===== src/rtl/lifo_pkg.sv =====
// Shared definitions for the LIFO stack: default sizing, count width helper
// and the operation code decoded from the {push, pop} strobe pair.
package lifo_pkg;

    localparam int unsigned DEFAULT_WIDTH = 8;
    localparam int unsigned DEFAULT_DEPTH = 8;

    // Count must represent 0..DEPTH inclusive.
    function automatic int unsigned count_width(input int unsigned depth);
        return $clog2(depth + 1);
    endfunction

    typedef enum logic [1:0] {
        OP_NONE    = 2'd0,
        OP_PUSH    = 2'd1,
        OP_POP     = 2'd2,
        OP_REPLACE = 2'd3
    } op_e;

    // Both strobes together mean "replace the top entry".
    function automatic op_e decode_op(input logic push, input logic pop);
        op_e op;
        case ({push, pop})
            2'b10:   op = OP_PUSH;
            2'b01:   op = OP_POP;
            2'b11:   op = OP_REPLACE;
            default: op = OP_NONE;
        endcase
        return op;
    endfunction

endpackage


===== src/rtl/lifo_regfile.sv =====
// DEPTH x WIDTH flop array backing the LIFO stack.
// Ports:
//   clk      clock
//   we       write enable
//   waddr    write address
//   wdata    write data
//   raddr    read address
//   rdata_c  combinational read data at raddr
// Contents are not reset; the stack never reads an entry it has not written.
module lifo_regfile
    import lifo_pkg::*;
#(
    parameter int unsigned WIDTH = DEFAULT_WIDTH,
    parameter int unsigned DEPTH = DEFAULT_DEPTH
) (
    input  logic                     clk,
    input  logic                     we,
    input  logic [$clog2(DEPTH)-1:0] waddr,
    input  logic [WIDTH-1:0]         wdata,
    input  logic [$clog2(DEPTH)-1:0] raddr,
    output logic [WIDTH-1:0]         rdata_c
);

    logic [WIDTH-1:0] mem [DEPTH];

    // Single write port.
    always_ff @(posedge clk) begin
        if (we) begin
            mem[waddr] <= wdata;
        end
    end

    // Asynchronous read port, used for the pop look-ahead.
    assign rdata_c = mem[raddr];

endmodule


===== src/rtl/lifo_stack.sv =====
// Parameterised LIFO stack presenting a registered top-of-stack.
// Ports:
//   i_clk    clock
//   i_rst_n  asynchronous active-low reset
//   i_push   push strobe (with i_pop: replace top)
//   i_pop    pop strobe
//   i_data   data to push / replace
//   o_data   registered top-of-stack, 0 when empty
//   o_empty  no entries held
//   o_full   DEPTH entries held
//   o_count  number of entries held
//   o_err    push-when-full or pop-when-empty detected
// Build option: define LIFO_STICKY_ERR_EN to make o_err sticky until reset;
// otherwise o_err is a one-cycle pulse after each error event.
module lifo_stack
    import lifo_pkg::*;
#(
    parameter int unsigned WIDTH = DEFAULT_WIDTH,
    parameter int unsigned DEPTH = DEFAULT_DEPTH
) (
    input  logic                       i_clk,
    input  logic                       i_rst_n,
    input  logic                       i_push,
    input  logic                       i_pop,
    input  logic [WIDTH-1:0]           i_data,
    output logic [WIDTH-1:0]           o_data,
    output logic                       o_empty,
    output logic                       o_full,
    output logic [$clog2(DEPTH+1)-1:0] o_count,
    output logic                       o_err
);

    localparam int unsigned CW = count_width(DEPTH);
    localparam int unsigned AW = $clog2(DEPTH);
    localparam logic [CW-1:0] DEPTH_C = CW'(DEPTH);
    localparam logic [CW-1:0] ONE_C   = CW'(1);
    localparam logic [CW-1:0] TWO_C   = CW'(2);

    op_e              op;
    logic [CW-1:0]    count_nxt;
    logic [WIDTH-1:0] data_nxt;
    logic             err_evt;
    logic             we;
    logic [AW-1:0]    waddr;
    logic [AW-1:0]    raddr;
    logic [WIDTH-1:0] rdata_c;

    // Entry below the top, so a pop can load o_data in the same edge.
    assign raddr = AW'(o_count - TWO_C);

    lifo_regfile #(
        .WIDTH (WIDTH),
        .DEPTH (DEPTH)
    ) u_regfile (
        .clk     (i_clk),
        .we      (we),
        .waddr   (waddr),
        .wdata   (i_data),
        .raddr   (raddr),
        .rdata_c (rdata_c)
    );

    // Next count, top-of-stack, write request and error event per operation.
    always_comb begin
        op        = decode_op(i_push, i_pop);
        count_nxt = o_count;
        data_nxt  = o_data;
        err_evt   = 1'b0;
        we        = 1'b0;
        waddr     = '0;
        case (op)
            OP_PUSH: begin
                if (o_full) begin
                    err_evt = 1'b1;
                end else begin
                    we        = 1'b1;
                    waddr     = AW'(o_count);
                    count_nxt = o_count + ONE_C;
                    data_nxt  = i_data;
                end
            end
            OP_POP: begin
                if (o_empty) begin
                    err_evt = 1'b1;
                end else if (o_count == ONE_C) begin
                    count_nxt = '0;
                    data_nxt  = '0;
                end else begin
                    count_nxt = o_count - ONE_C;
                    data_nxt  = rdata_c;
                end
            end
            OP_REPLACE: begin
                // An empty stack turns replace into a push plus an underflow flag.
                we       = 1'b1;
                data_nxt = i_data;
                if (o_empty) begin
                    waddr     = '0;
                    count_nxt = ONE_C;
                    err_evt   = 1'b1;
                end else begin
                    waddr = AW'(o_count - ONE_C);
                end
            end
            default: begin
            end
        endcase
    end

    // Count, flags and top-of-stack register.
    always_ff @(posedge i_clk or negedge i_rst_n) begin
        if (!i_rst_n) begin
            o_count <= '0;
            o_data  <= '0;
            o_empty <= 1'b1;
            o_full  <= 1'b0;
        end else begin
            o_count <= count_nxt;
            o_data  <= data_nxt;
            o_empty <= (count_nxt == '0);
            o_full  <= (count_nxt == DEPTH_C);
        end
    end

    // Error indication.
    always_ff @(posedge i_clk or negedge i_rst_n) begin
        if (!i_rst_n) begin
            o_err <= 1'b0;
        end else begin
`ifdef LIFO_STICKY_ERR_EN
            o_err <= o_err | err_evt;
`else
            o_err <= err_evt;
`endif
        end
    end

endmodule


===== config.mk =====
export PLATFORM = ihp-sg13g2
export DESIGN_NAME = lifo_stack
export DESIGN_NICKNAME = d
export VERILOG_FILES = /design/src/rtl/lifo_pkg.sv /design/src/rtl/lifo_regfile.sv /design/src/rtl/lifo_stack.sv
export SDC_FILE = /design/constraint.sdc
export NUM_CORES = 1
export LEC_CHECK = 0
export BUFFER_PORTS_ARGS = -buffer_cell sg13g2_buf_2
export CAP_MARGIN = 5
export CORE_AREA = 25 25 183 155
export DETAILED_ROUTE_END_ITERATION = 8
export DIE_AREA = 0 0 208 180
export SETUP_SLACK_MARGIN = 0.4
export SYNTH_ARGS = -nofsm -noshare
export SYNTH_HDL_FRONTEND = slang
export SYNTH_HIERARCHICAL = 1
export SYNTH_SLANG_ARGS = --single-unit

===== constraint.sdc =====
create_clock -name i_clk -period 1.9 [get_ports i_clk]
set_clock_uncertainty 0.15 [all_clocks]
set_input_delay 0.38 -clock i_clk [delete_from_list [all_inputs] [get_ports i_clk]]
set_output_delay 0.38 -clock i_clk [all_outputs]
set_load 0.005 [all_outputs]

==> impl_metrics.yaml, run 1 <==
outcome:
  status: "finished, violations left"
  violations: "fanout limit"
sta:
  setup_viol: 0
  fin_crit_ns: 1.42
  tightest_slew_ns: 0.282
  rsz0062_at_grt: "false"
  finalHoldViolCount: 0
  worst_slack_ns: 0.479
  relSlewSlack: 0.888
  fmax_mhz: 704
  whs_ns: 0.134
  drv_fanout: 1
  slew_viol_final: 0
  fin_tns_setup_ns: 0
  fin_crit_sh: 0.748
power_and_ir_drop:
  power_leakage_nw: 787
  totalPowerFinal_mw: 7.35
  p_sw_mw: 1.54
  p_seq_frac: 0.474
  vdd_drop_max_mv: 7.99
  switching_share: 0.210
  power_density_mw_per_mm2: 843
  p_clk_frac: 0.243
  comb_power_share: 0.282
  internal_power_mw: 5.81
route:
  highest_layer: "Metal4"
  wl_metal3_um: 6100
  drt-initial-drc-count: 171
  vias: 2452
  drc: 0
  route.metal4.wl_um: 111
  detail_route.first_pass.iterations: 4
  drt-total-wl_um: 12300
  via_per_inst: 5.84
  avgRoutedWirePerCell_um: 29.3
  drtAntennaViolNets: 0
  wl_metal2_um: 6080
clock_tree:
  tritoncts: "done"
  numCtsBuffers: 17
  clk_pin_slew_worst_paths_ns: 0.03
  numClockSinks: 79
  cts_max_level: 4
  clock_latency_ns: 0.29
  clockBufferDepth: 2
  root_buffer: "buf_8"
placed_design:
  hpwl_um: 9060
  post-place-ws_ns: 0.149
  numPortBuffers: 26
  place_congestion: 0.477
  placed_area_sq_mm: 0.00780
final_layout:
  multiInputGateArea_sq_mm: 0.00292
  antenna_cells: 0
  final_cell_mix: "dfrbpq_1, mux2_1, tiehi"
  area_growth_syn_to_layout_pct: 23.2
  final_nets: 433
  layout_commonest_cell: "dfrbpq_1"
  fill_cells: 1158
  register_area_sq_mm: 0.00388
  final_area_sq_mm: 0.00872
  drive_above_1_share: 0.214
synth:
  synthDistinctLibCells: 33
  synth.avg_cell_area_sq_um: 24.6
  synthFlopType: "dfrbpq_1"
  synth.cell_area_sq_mm: 0.00707
  ys_warn_count: 4
  synthCells: 288
  seq_area_frac_synth: 0.547
  ys_ff_latch: 79
critical_path:
  r2r_slack_ns: 0.48
  arrival_ns: 1.44
  path_cells: "and2_2 > a21o_1 > a22oi_1 > nor2_2 > nand2_1 > or2_2 > mux2_1"
  critPathLaunch: "o_empty"
  end_kind: "flip-flop"
  r2r-start: "o_empty"
  crit_slowest_cell: "or2_2"
  cp.required_ns: 1.92
  critPathMaxFanout: 8
  r2r_cells: 7
  slowest_delay_ns: 0.26
  timing.rr.end: "u_regfile/mem[7][1]"
  critPathKind: "flip-flop to flip-flop"
  startpoint_type: "flip-flop"
grt:
  first_global_vias: 2646
  grt_max_degree: 17
  grt_pass1_wl_um: 18900
  grt.total_usage: 0.0456
  antenna_found_initial: 0
  gr-total-overflow: 0
hold_path:
  hold_end: "u_regfile/mem[0][3]"
  hold_path_class: "input pin to flip-flop"
  whs_path_depth: 2
  hold_path_startpoint: "i_data[3]"
die:
  die_y_um: 180
  dieArea_sq_mm: 0.0374
  pin_count: 27
  tap-cell-count: 0
  die_w_um: 208
  row_count: 34
  start_util: 0.350
  core_region_area_sq_mm: 0.0202
job:
  cap_viol_max_count: 0
==> per-layer routing <==
metal	global-route usage	vias to the layer above
Metal1	-	1333
Metal2	0.100	1098
Metal3	0.0835	21
Metal4	0	0
Metal5	0	-
==> stage by stage <==
| step | util | cells |
|---|---|---|
| after floorplan | - | 351 |
| after global placement | 0.386 | 396 |
| after detailed placement | 0.386 | 396 |
| after CTS | 0.426 | 418 |
| after global routing | 0.431 | 420 |
| final | 0.431 | 420 |
==> worst max-delay path by stage <==
stage,end,slack [ns],cells past startpoint
floorplan,u_regfile/mem[4][0],0.36,8
global placement,u_regfile/mem[7][5],0.16,8
detailed placement,u_regfile/mem[7][5],0.15,8
CTS,u_regfile/mem[0][5],0.40,8
global route,u_regfile/mem[7][2],0.40,7
finish,u_regfile/mem[7][1],0.48,7
==> logic make-up after synthesis <==
group | count (synthesis) | share of synthesized area
DFF | 79 | 0.547
AOI/OAI and AO/OA | 41 | 0.0602
muxes | 88 | 0.271
xor gates and xnor gates | 2 | 0.00410
and+or+nand+nor | 57 | 0.0746
buffers and inverters | 20 | 0.0421
other | 1 | 0.00103
==> power groups by stage <==
stage / Combinational (mW) / Clock, mW / Sequential [mW]
after floorplan: 1.67 / 0 / 3.43
after global placement: 1.95 / 0 / 3.49
after detailed placement: 1.98 / 0 / 3.50
after CTS: 2.03 / 1.82 / 3.49
after global routing: 2.25 / 1.89 / 3.55
final: 2.08 / 1.79 / 3.49
==> repair_timing <==
| item | in CTS | in global routing |
|---|---|---|
| setup endpoints to repair | 44 | 67 |
| hold buffers | 0 | 0 |
| setup buffers | 4 | 2 |
| resized for setup | 6 | 22 |
| hold endpoints to repair | 0 | 0 |
| pin swaps | 1 | 2 |
==> worst max-delay path, delay by kind of cell (launching register included) <==
family | cells | cell delay [ns]
flops | 1 | 0.21
mux | 1 | 0.17
compound gates | 2 | 0.18
simple gates | 4 | 0.60
==> flip-flops by register name (all words and copies together), names as in the netlist <==
register,flops
u_regfile/mem,64
o_count,4
o_empty,1
o_data,8
o_err,1
o_full,1
==> area by class of cell <==
class,instances,share of cell area
flip-flops and latches,79,0.445
multi-input cells,188,0.335
clock inverters,1,0.000624
inverters,4,0.00291
repair buffers,67,0.0772
tie cells,64,0.0533
clock buffers,17,0.0860
==> Yosys cell counts (5+ instances only) <==
| cell | number | area (sq um) |
|---|---|---|
| nor2_2 | 6 | 65.3 |
| o21ai_1 | 9 | 81.6 |
| mux2_1 | 72 | 1310 |
| nor2_1 | 17 | 123 |
| a21oi_1 | 15 | 136 |
| nand2_1 | 7 | 50.8 |
| and2_1 | 5 | 45.4 |
| nand2b_2 | 6 | 87.1 |
| dfrbpq_1 | 79 | 3870 |
| buf_8 | 6 | 142 |
| a22oi_1 | 9 | 97.6 |
| mux4_1 | 16 | 610 |
Power figures use the tool's default switching activity.
==> run 2, diff against run 1 <==
clock period = 1.23 ns   (was 1.9 ns; I/O delays follow)
==> run 2 against run 1 <==
Effect of this change:
- the flow finishes with violations (fanout limit, setup timing)
- sequential cell count stayed put
- first-iteration DRC count grew 54%
- total power up 73%
- critical endpoint is now u_regfile/mem[2][6]
==> impl_metrics.yaml, run 2 (same netlist as run 1, synthesis figures left out) <==
outcome:
  status: "finished, violations left"
  violations: "fanout limit, setup timing"
sta:
  tightest_slew_ns: 0.229
  setup_viol: 77
  fin_crit_sh: 1.16
  slew_viol_final: 0
  fin_tns_setup_ns: -11.95
  fin_crit_ns: 1.43
  worst_slack_ns: -0.200
  rsz0062_at_grt: "true"
  drv_fanout: 1
  fmax_mhz: 699
  finalHoldViolCount: 0
  relSlewSlack: 0.909
clock_tree:
  clockBufferDepth: 2
  root_buffer: "buf_8"
  tritoncts: "done"
  clock_latency_ns: 0.30
  cts_max_level: 4
  clk_pin_slew_worst_paths_ns: 0.03
  numClockSinks: 79
  numCtsBuffers: 17
final_layout:
  register_area_sq_mm: 0.00389
  area_growth_syn_to_layout_pct: 40.5
  final_nets: 500
  layout_commonest_cell: "buf_1"
  drive_above_1_share: 0.267
  top_regs: "u_regfile/mem (64), o_data (8), o_count (4)"
  largest_reg_flops: 64
  antenna_cells: 0
  final_cell_mix: "buf_1, mux2_1, dfrbpq_1"
  top_register: "u_regfile/mem"
  fill_cells: 1074
  multiInputGateArea_sq_mm: 0.00299
critical_path:
  crit_path_frequent_cell: "buf_1"
  endpoint: "u_regfile/mem[2][6]"
  startpoint_type: "flip-flop"
  cp.required_ns: 1.25
  path_cells: "buf_1 > nand2_2 > nor2_1 > o21ai_1 > a21oi_2 > buf_1 > nand2b_2 > nor2_2 > buf_8 > mux2_1"
  crit_slowest_cell: "dfrbpq_2"
  slowest_delay_ns: 0.18
  critPathKind: "flip-flop to flip-flop"
  end_kind: "flip-flop"
  r2r-start: "o_empty"
  r2r_cells: 10
  critPathMaxFanout: 8
  critPathLaunch: "o_empty"
  timing.rr.end: "u_regfile/mem[2][6]"
  arrival_ns: 1.45
  r2r_slack_ns: -0.20
die:
  die_w_um: 208
  tap-cell-count: 0
  pin_count: 27
  core_region_area_sq_mm: 0.0202
  dieArea_sq_mm: 0.0374
  start_util: 0.350
  row_count: 34
  die_y_um: 180
placed_design:
  place_congestion: 0.450
  hpwl_um: 9560
  numPortBuffers: 26
  post-place-ws_ns: -0.335
power_and_ir_drop:
  vdd_drop_max_mv: 9.77
  p_sw_mw: 2.72
  switching_share: 0.214
  p_clk_frac: 0.232
  internal_power_mw: 9.97
  comb_power_share: 0.343
  p_seq_frac: 0.425
  power_density_mw_per_mm2: 1280
  power_leakage_nw: 737
  totalPowerFinal_mw: 12.7
route:
  drc: 0
  via_per_inst: 5.60
  drt-initial-drc-count: 264
  detail_route.first_pass.iterations: 4
  drtAntennaViolNets: 0
  avgRoutedWirePerCell_um: 27.3
  drt-total-wl_um: 13700
  vias: 2807
grt:
  grt.total_usage: 0.0505
  gr-total-overflow: 0
  grt_pass1_wl_um: 20900
  grt_max_degree: 17
  antenna_found_initial: 0
  first_global_vias: 2970
job:
  cap_viol_max_count: 0
hold_path:
  hold_path_class: "input pin to flip-flop"
[run 2: power by group through the flow]
stage | sequential (mW) | combinational, mW | clock, mW
2_1_floorplan | 5.30 | 2.60 | 0
3_3_place_gp | 5.40 | 3.51 | 0
3_5_place_dp | 5.42 | 3.56 | 0
4_1_cts | 5.39 | 4.13 | 2.98
5_1_grt | 5.48 | 4.63 | 3.10
6_report | 5.39 | 4.36 | 2.94
[run 2: final cells by class]
cell class              count  area share
multi-input cells         188       0.301
flip-flops and latches     79       0.391
clock inverters             1    0.000547
inverters                   4     0.00347
repair buffers            134       0.172
clock buffers              31      0.0856
tie cells                  64      0.0467
[run 2: per-layer routing]
metal	wire length [um]	vias to the layer above	global-route usage
Metal1	-	1489	-
Metal2	7250	1272	0.119
Metal3	6100	46	0.0849
Metal4	319	0	0.00115
Metal5	0	-	0
[run 2: worst min-delay path by stage]
stage,endpoint,slack (ns),start,cells past startpoint
2_1_floorplan,o_data[0],0.14,o_data[0],2
3_3_place_gp,o_data[1],0.14,o_data[1],2
3_5_place_dp,o_data[1],0.14,o_data[1],2
4_1_cts,u_regfile/mem[6][3],0.001,i_data[3],2
5_1_grt,u_regfile/mem[6][4],0.01,i_data[4],2
6_report,u_regfile/mem[6][4],0.02,i_data[4],2
[run 2: worst max-delay path: cells and delay by family (launching register included)]
family,cells,cell delay [ns]
buf+inv,3,0.27
mux,1,0.17
flops,1,0.18
simple gates,4,0.28
compound gates,2,0.25
[run 2: metrics by stage]
step | cell area [sq um] | hold WS [ns] | util | instances
2_1_floorplan | 7580 | 0.139 | - | 351
3_3_place_gp | 8360 | 0.144 | 0.413 | 432
3_5_place_dp | 8360 | 0.143 | 0.413 | 432
4_1_cts | 9700 | 0.00130 | 0.480 | 489
5_1_grt | 9940 | 0.00959 | 0.491 | 501
6_report | 9940 | 0.0188 | 0.491 | 501
[run 2: what timing repair did]
action                                  4_1_cts  5_1_grt
resized for setup                            39       24
endpoints found under the hold margin         3        3
endpoints found under the setup margin       94       94
hold buffers                                  3        2
pin swaps                                    16       13
setup buffers                                22       10
==> run 3, diff against run 2 <==
SKIP_CTS_REPAIR_TIMING = 1   (was not set)
==> run 3 against run 2 <==
Effect of this change:
- routed wire length down 2.3%
- the run still ends with fanout limit, setup timing unresolved
- hold slack better by 0.0031 ns
- clock-buffer cell count unchanged
- total power down 2.8%
- utilization down 1.1 points
- final cell count down 3.4%
- clock power about the same
- largest power group unchanged
- worst setup slack better by 0.019 ns
- critical path type unchanged
- register-to-register slack better by 0.02 ns
- final area down 2.3%
- global-route usage down 0.24 points
- fmax up 1.3%
==> impl_metrics.yaml, run 3 (same netlist as run 1, synthesis figures left out) <==
outcome:
  status: "finished, violations left"
  violations: "fanout limit, setup timing"
route:
  avgRoutedWirePerCell_um: 27.6
  detail_route.first_pass.iterations: 4
  drt-total-wl_um: 13400
  drtAntennaViolNets: 0
  via_per_inst: 5.61
  drt-initial-drc-count: 131
  wl_metal3_um: 6050
  vias: 2716
  route.metal4.wl_um: 315
  drc: 0
  wl_metal2_um: 7010
placed_design:
  dp.cells: 432
  place_congestion: 0.450
  numPortBuffers: 26
  hpwl_um: 9560
  placed_area_sq_mm: 0.00836
die:
  start_util: 0.350
  dieArea_sq_mm: 0.0374
  tap-cell-count: 0
  pin_count: 27
  die_w_um: 208
  row_count: 34
  core_region_area_sq_mm: 0.0202
  die_y_um: 180
critical_path:
  end_kind: "flip-flop"
  crit_slowest_cell: "dfrbpq_2"
  worst-path-stages: 9
  cp.required_ns: 1.25
  startpoint_type: "flip-flop"
  crit_family: "simple AND/OR/NAND/NOR gates"
  r2r_cells: 9
  arrival_ns: 1.44
  critPathMaxFanout: 4
  critPathKind: "flip-flop to flip-flop"
  r2r_slack_ns: -0.18
  worst-path-buf-inv: 2
  path_cells: "and2_2 > a21o_1 > a22oi_1 > nor2_2 > buf_2 > nand2b_2 > nor2_2 > buf_2 > mux2_1"
  slowest_delay_ns: 0.18
grt:
  antenna_found_initial: 0
  grt.total_usage: 0.0481
  grt_pass1_wl_um: 19800
  grt_max_degree: 17
  first_global_vias: 2822
  gr-total-overflow: 0
sta:
  slew_viol_final: 0
  setup_viol: 75
  fin_tns_setup_ns: -9.42
  fin_crit_ns: 1.41
  tightest_slew_ns: 0.254
  whs_ns: 0.0219
  finalHoldViolCount: 0
  fmax_mhz: 709
  drv_fanout: 1
  worst_slack_ns: -0.181
  relSlewSlack: 0.899
  rsz0062_at_grt: "true"
  fin_crit_sh: 1.15
power_and_ir_drop:
  vdd_drop_max_mv: 9.78
  power_density_mw_per_mm2: 1270
  power_leakage_nw: 745
hold_path:
  hold_path_class: "input pin to flip-flop"
  whs_path_depth: 2
final_layout:
  area_growth_syn_to_layout_pct: 37.3
  final_cell_mix: "mux2_1, dfrbpq_1, tiehi"
  layout_commonest_cell: "mux2_1"
  final_nets: 483
  drive_above_1_share: 0.264
  final_cells: 484
  largest_reg_flops: 64
  top_register: "u_regfile/mem"
  fill_cells: 1097
  top_regs: "u_regfile/mem (64), o_data (8), o_count (4)"
  antenna_cells: 0
  final_area_sq_mm: 0.00972
clock_tree:
  numClockSinks: 79
  tritoncts: "done"
  cts_max_level: 4
  numCtsBuffers: 17
  clock_latency_ns: 0.30
  clk_pin_slew_worst_paths_ns: 0.03
  root_buffer: "buf_8"
  clockBufferDepth: 2
job:
  cap_viol_max_count: 0
## run 3: cell count changes in the layout (fill, tap and decap cells not counted), sizes merged
cell,change
dlygate4sd3,-1
buf,-16
## run 3: per-layer routing
layer	part of all wire	track usage
Metal3	0.45	0.0824
Metal2	0.52	0.112
Metal5	0	0
Metal4	0.024	0.000918
## run 3: per-stage QoR
step,power [mW],setup WS (ns),util
global placement,8.91,-0.299,0.413
finish,12.3,-0.181,0.480
floorplan,7.90,-0.171,-
global route,12.8,-0.248,0.480
detailed placement,8.98,-0.335,0.413
CTS,12.0,-0.231,0.455
## run 3: path summary, 6_finish.rpt
kind / from / endpoint
setup / recovery: o_empty / u_regfile/mem[4][0]
hold reg to reg: o_data[6] / o_data[6]
setup reg to reg: o_empty / u_regfile/mem[4][0]
max in group asynchronous: i_rst_n / o_data[1]
min in group asynchronous: i_rst_n / o_empty
hold / removal: i_data[4] / u_regfile/mem[6][4]
## run 3: cell type report
| class | count | area, sq um | area share |
|---|---|---|---|
| Clock buffer | 31 | 851 | 0.0876 |
| Clock inverter | 1 | 5.44 | 0.000560 |
| Inverter | 4 | 41.7 | 0.00430 |
| Multi-Input combinational cell | 188 | 2980 | 0.307 |
| Sequential cell | 79 | 3880 | 0.400 |
| Tie cell | 64 | 464 | 0.0478 |
| Timing Repair Buffer | 117 | 1490 | 0.153 |
## run 3: worst register-to-register path: stages (launching register included)
cell and delay, ns:
dfrbpq_2 0.18, and2_2 0.10, a21o_1 0.11, a22oi_1 0.09, nor2_2 0.07, buf_2 0.08
nand2b_2 0.13, nor2_2 0.10, buf_2 0.12, mux2_1 0.16
## run 3: report_power, final
group / switching (mW) / internal (mW)
logic: 1.38 / 2.62
clock network: 0.867 / 2.07
registers: 0.387 / 5.01
total: 2.63 / 9.70
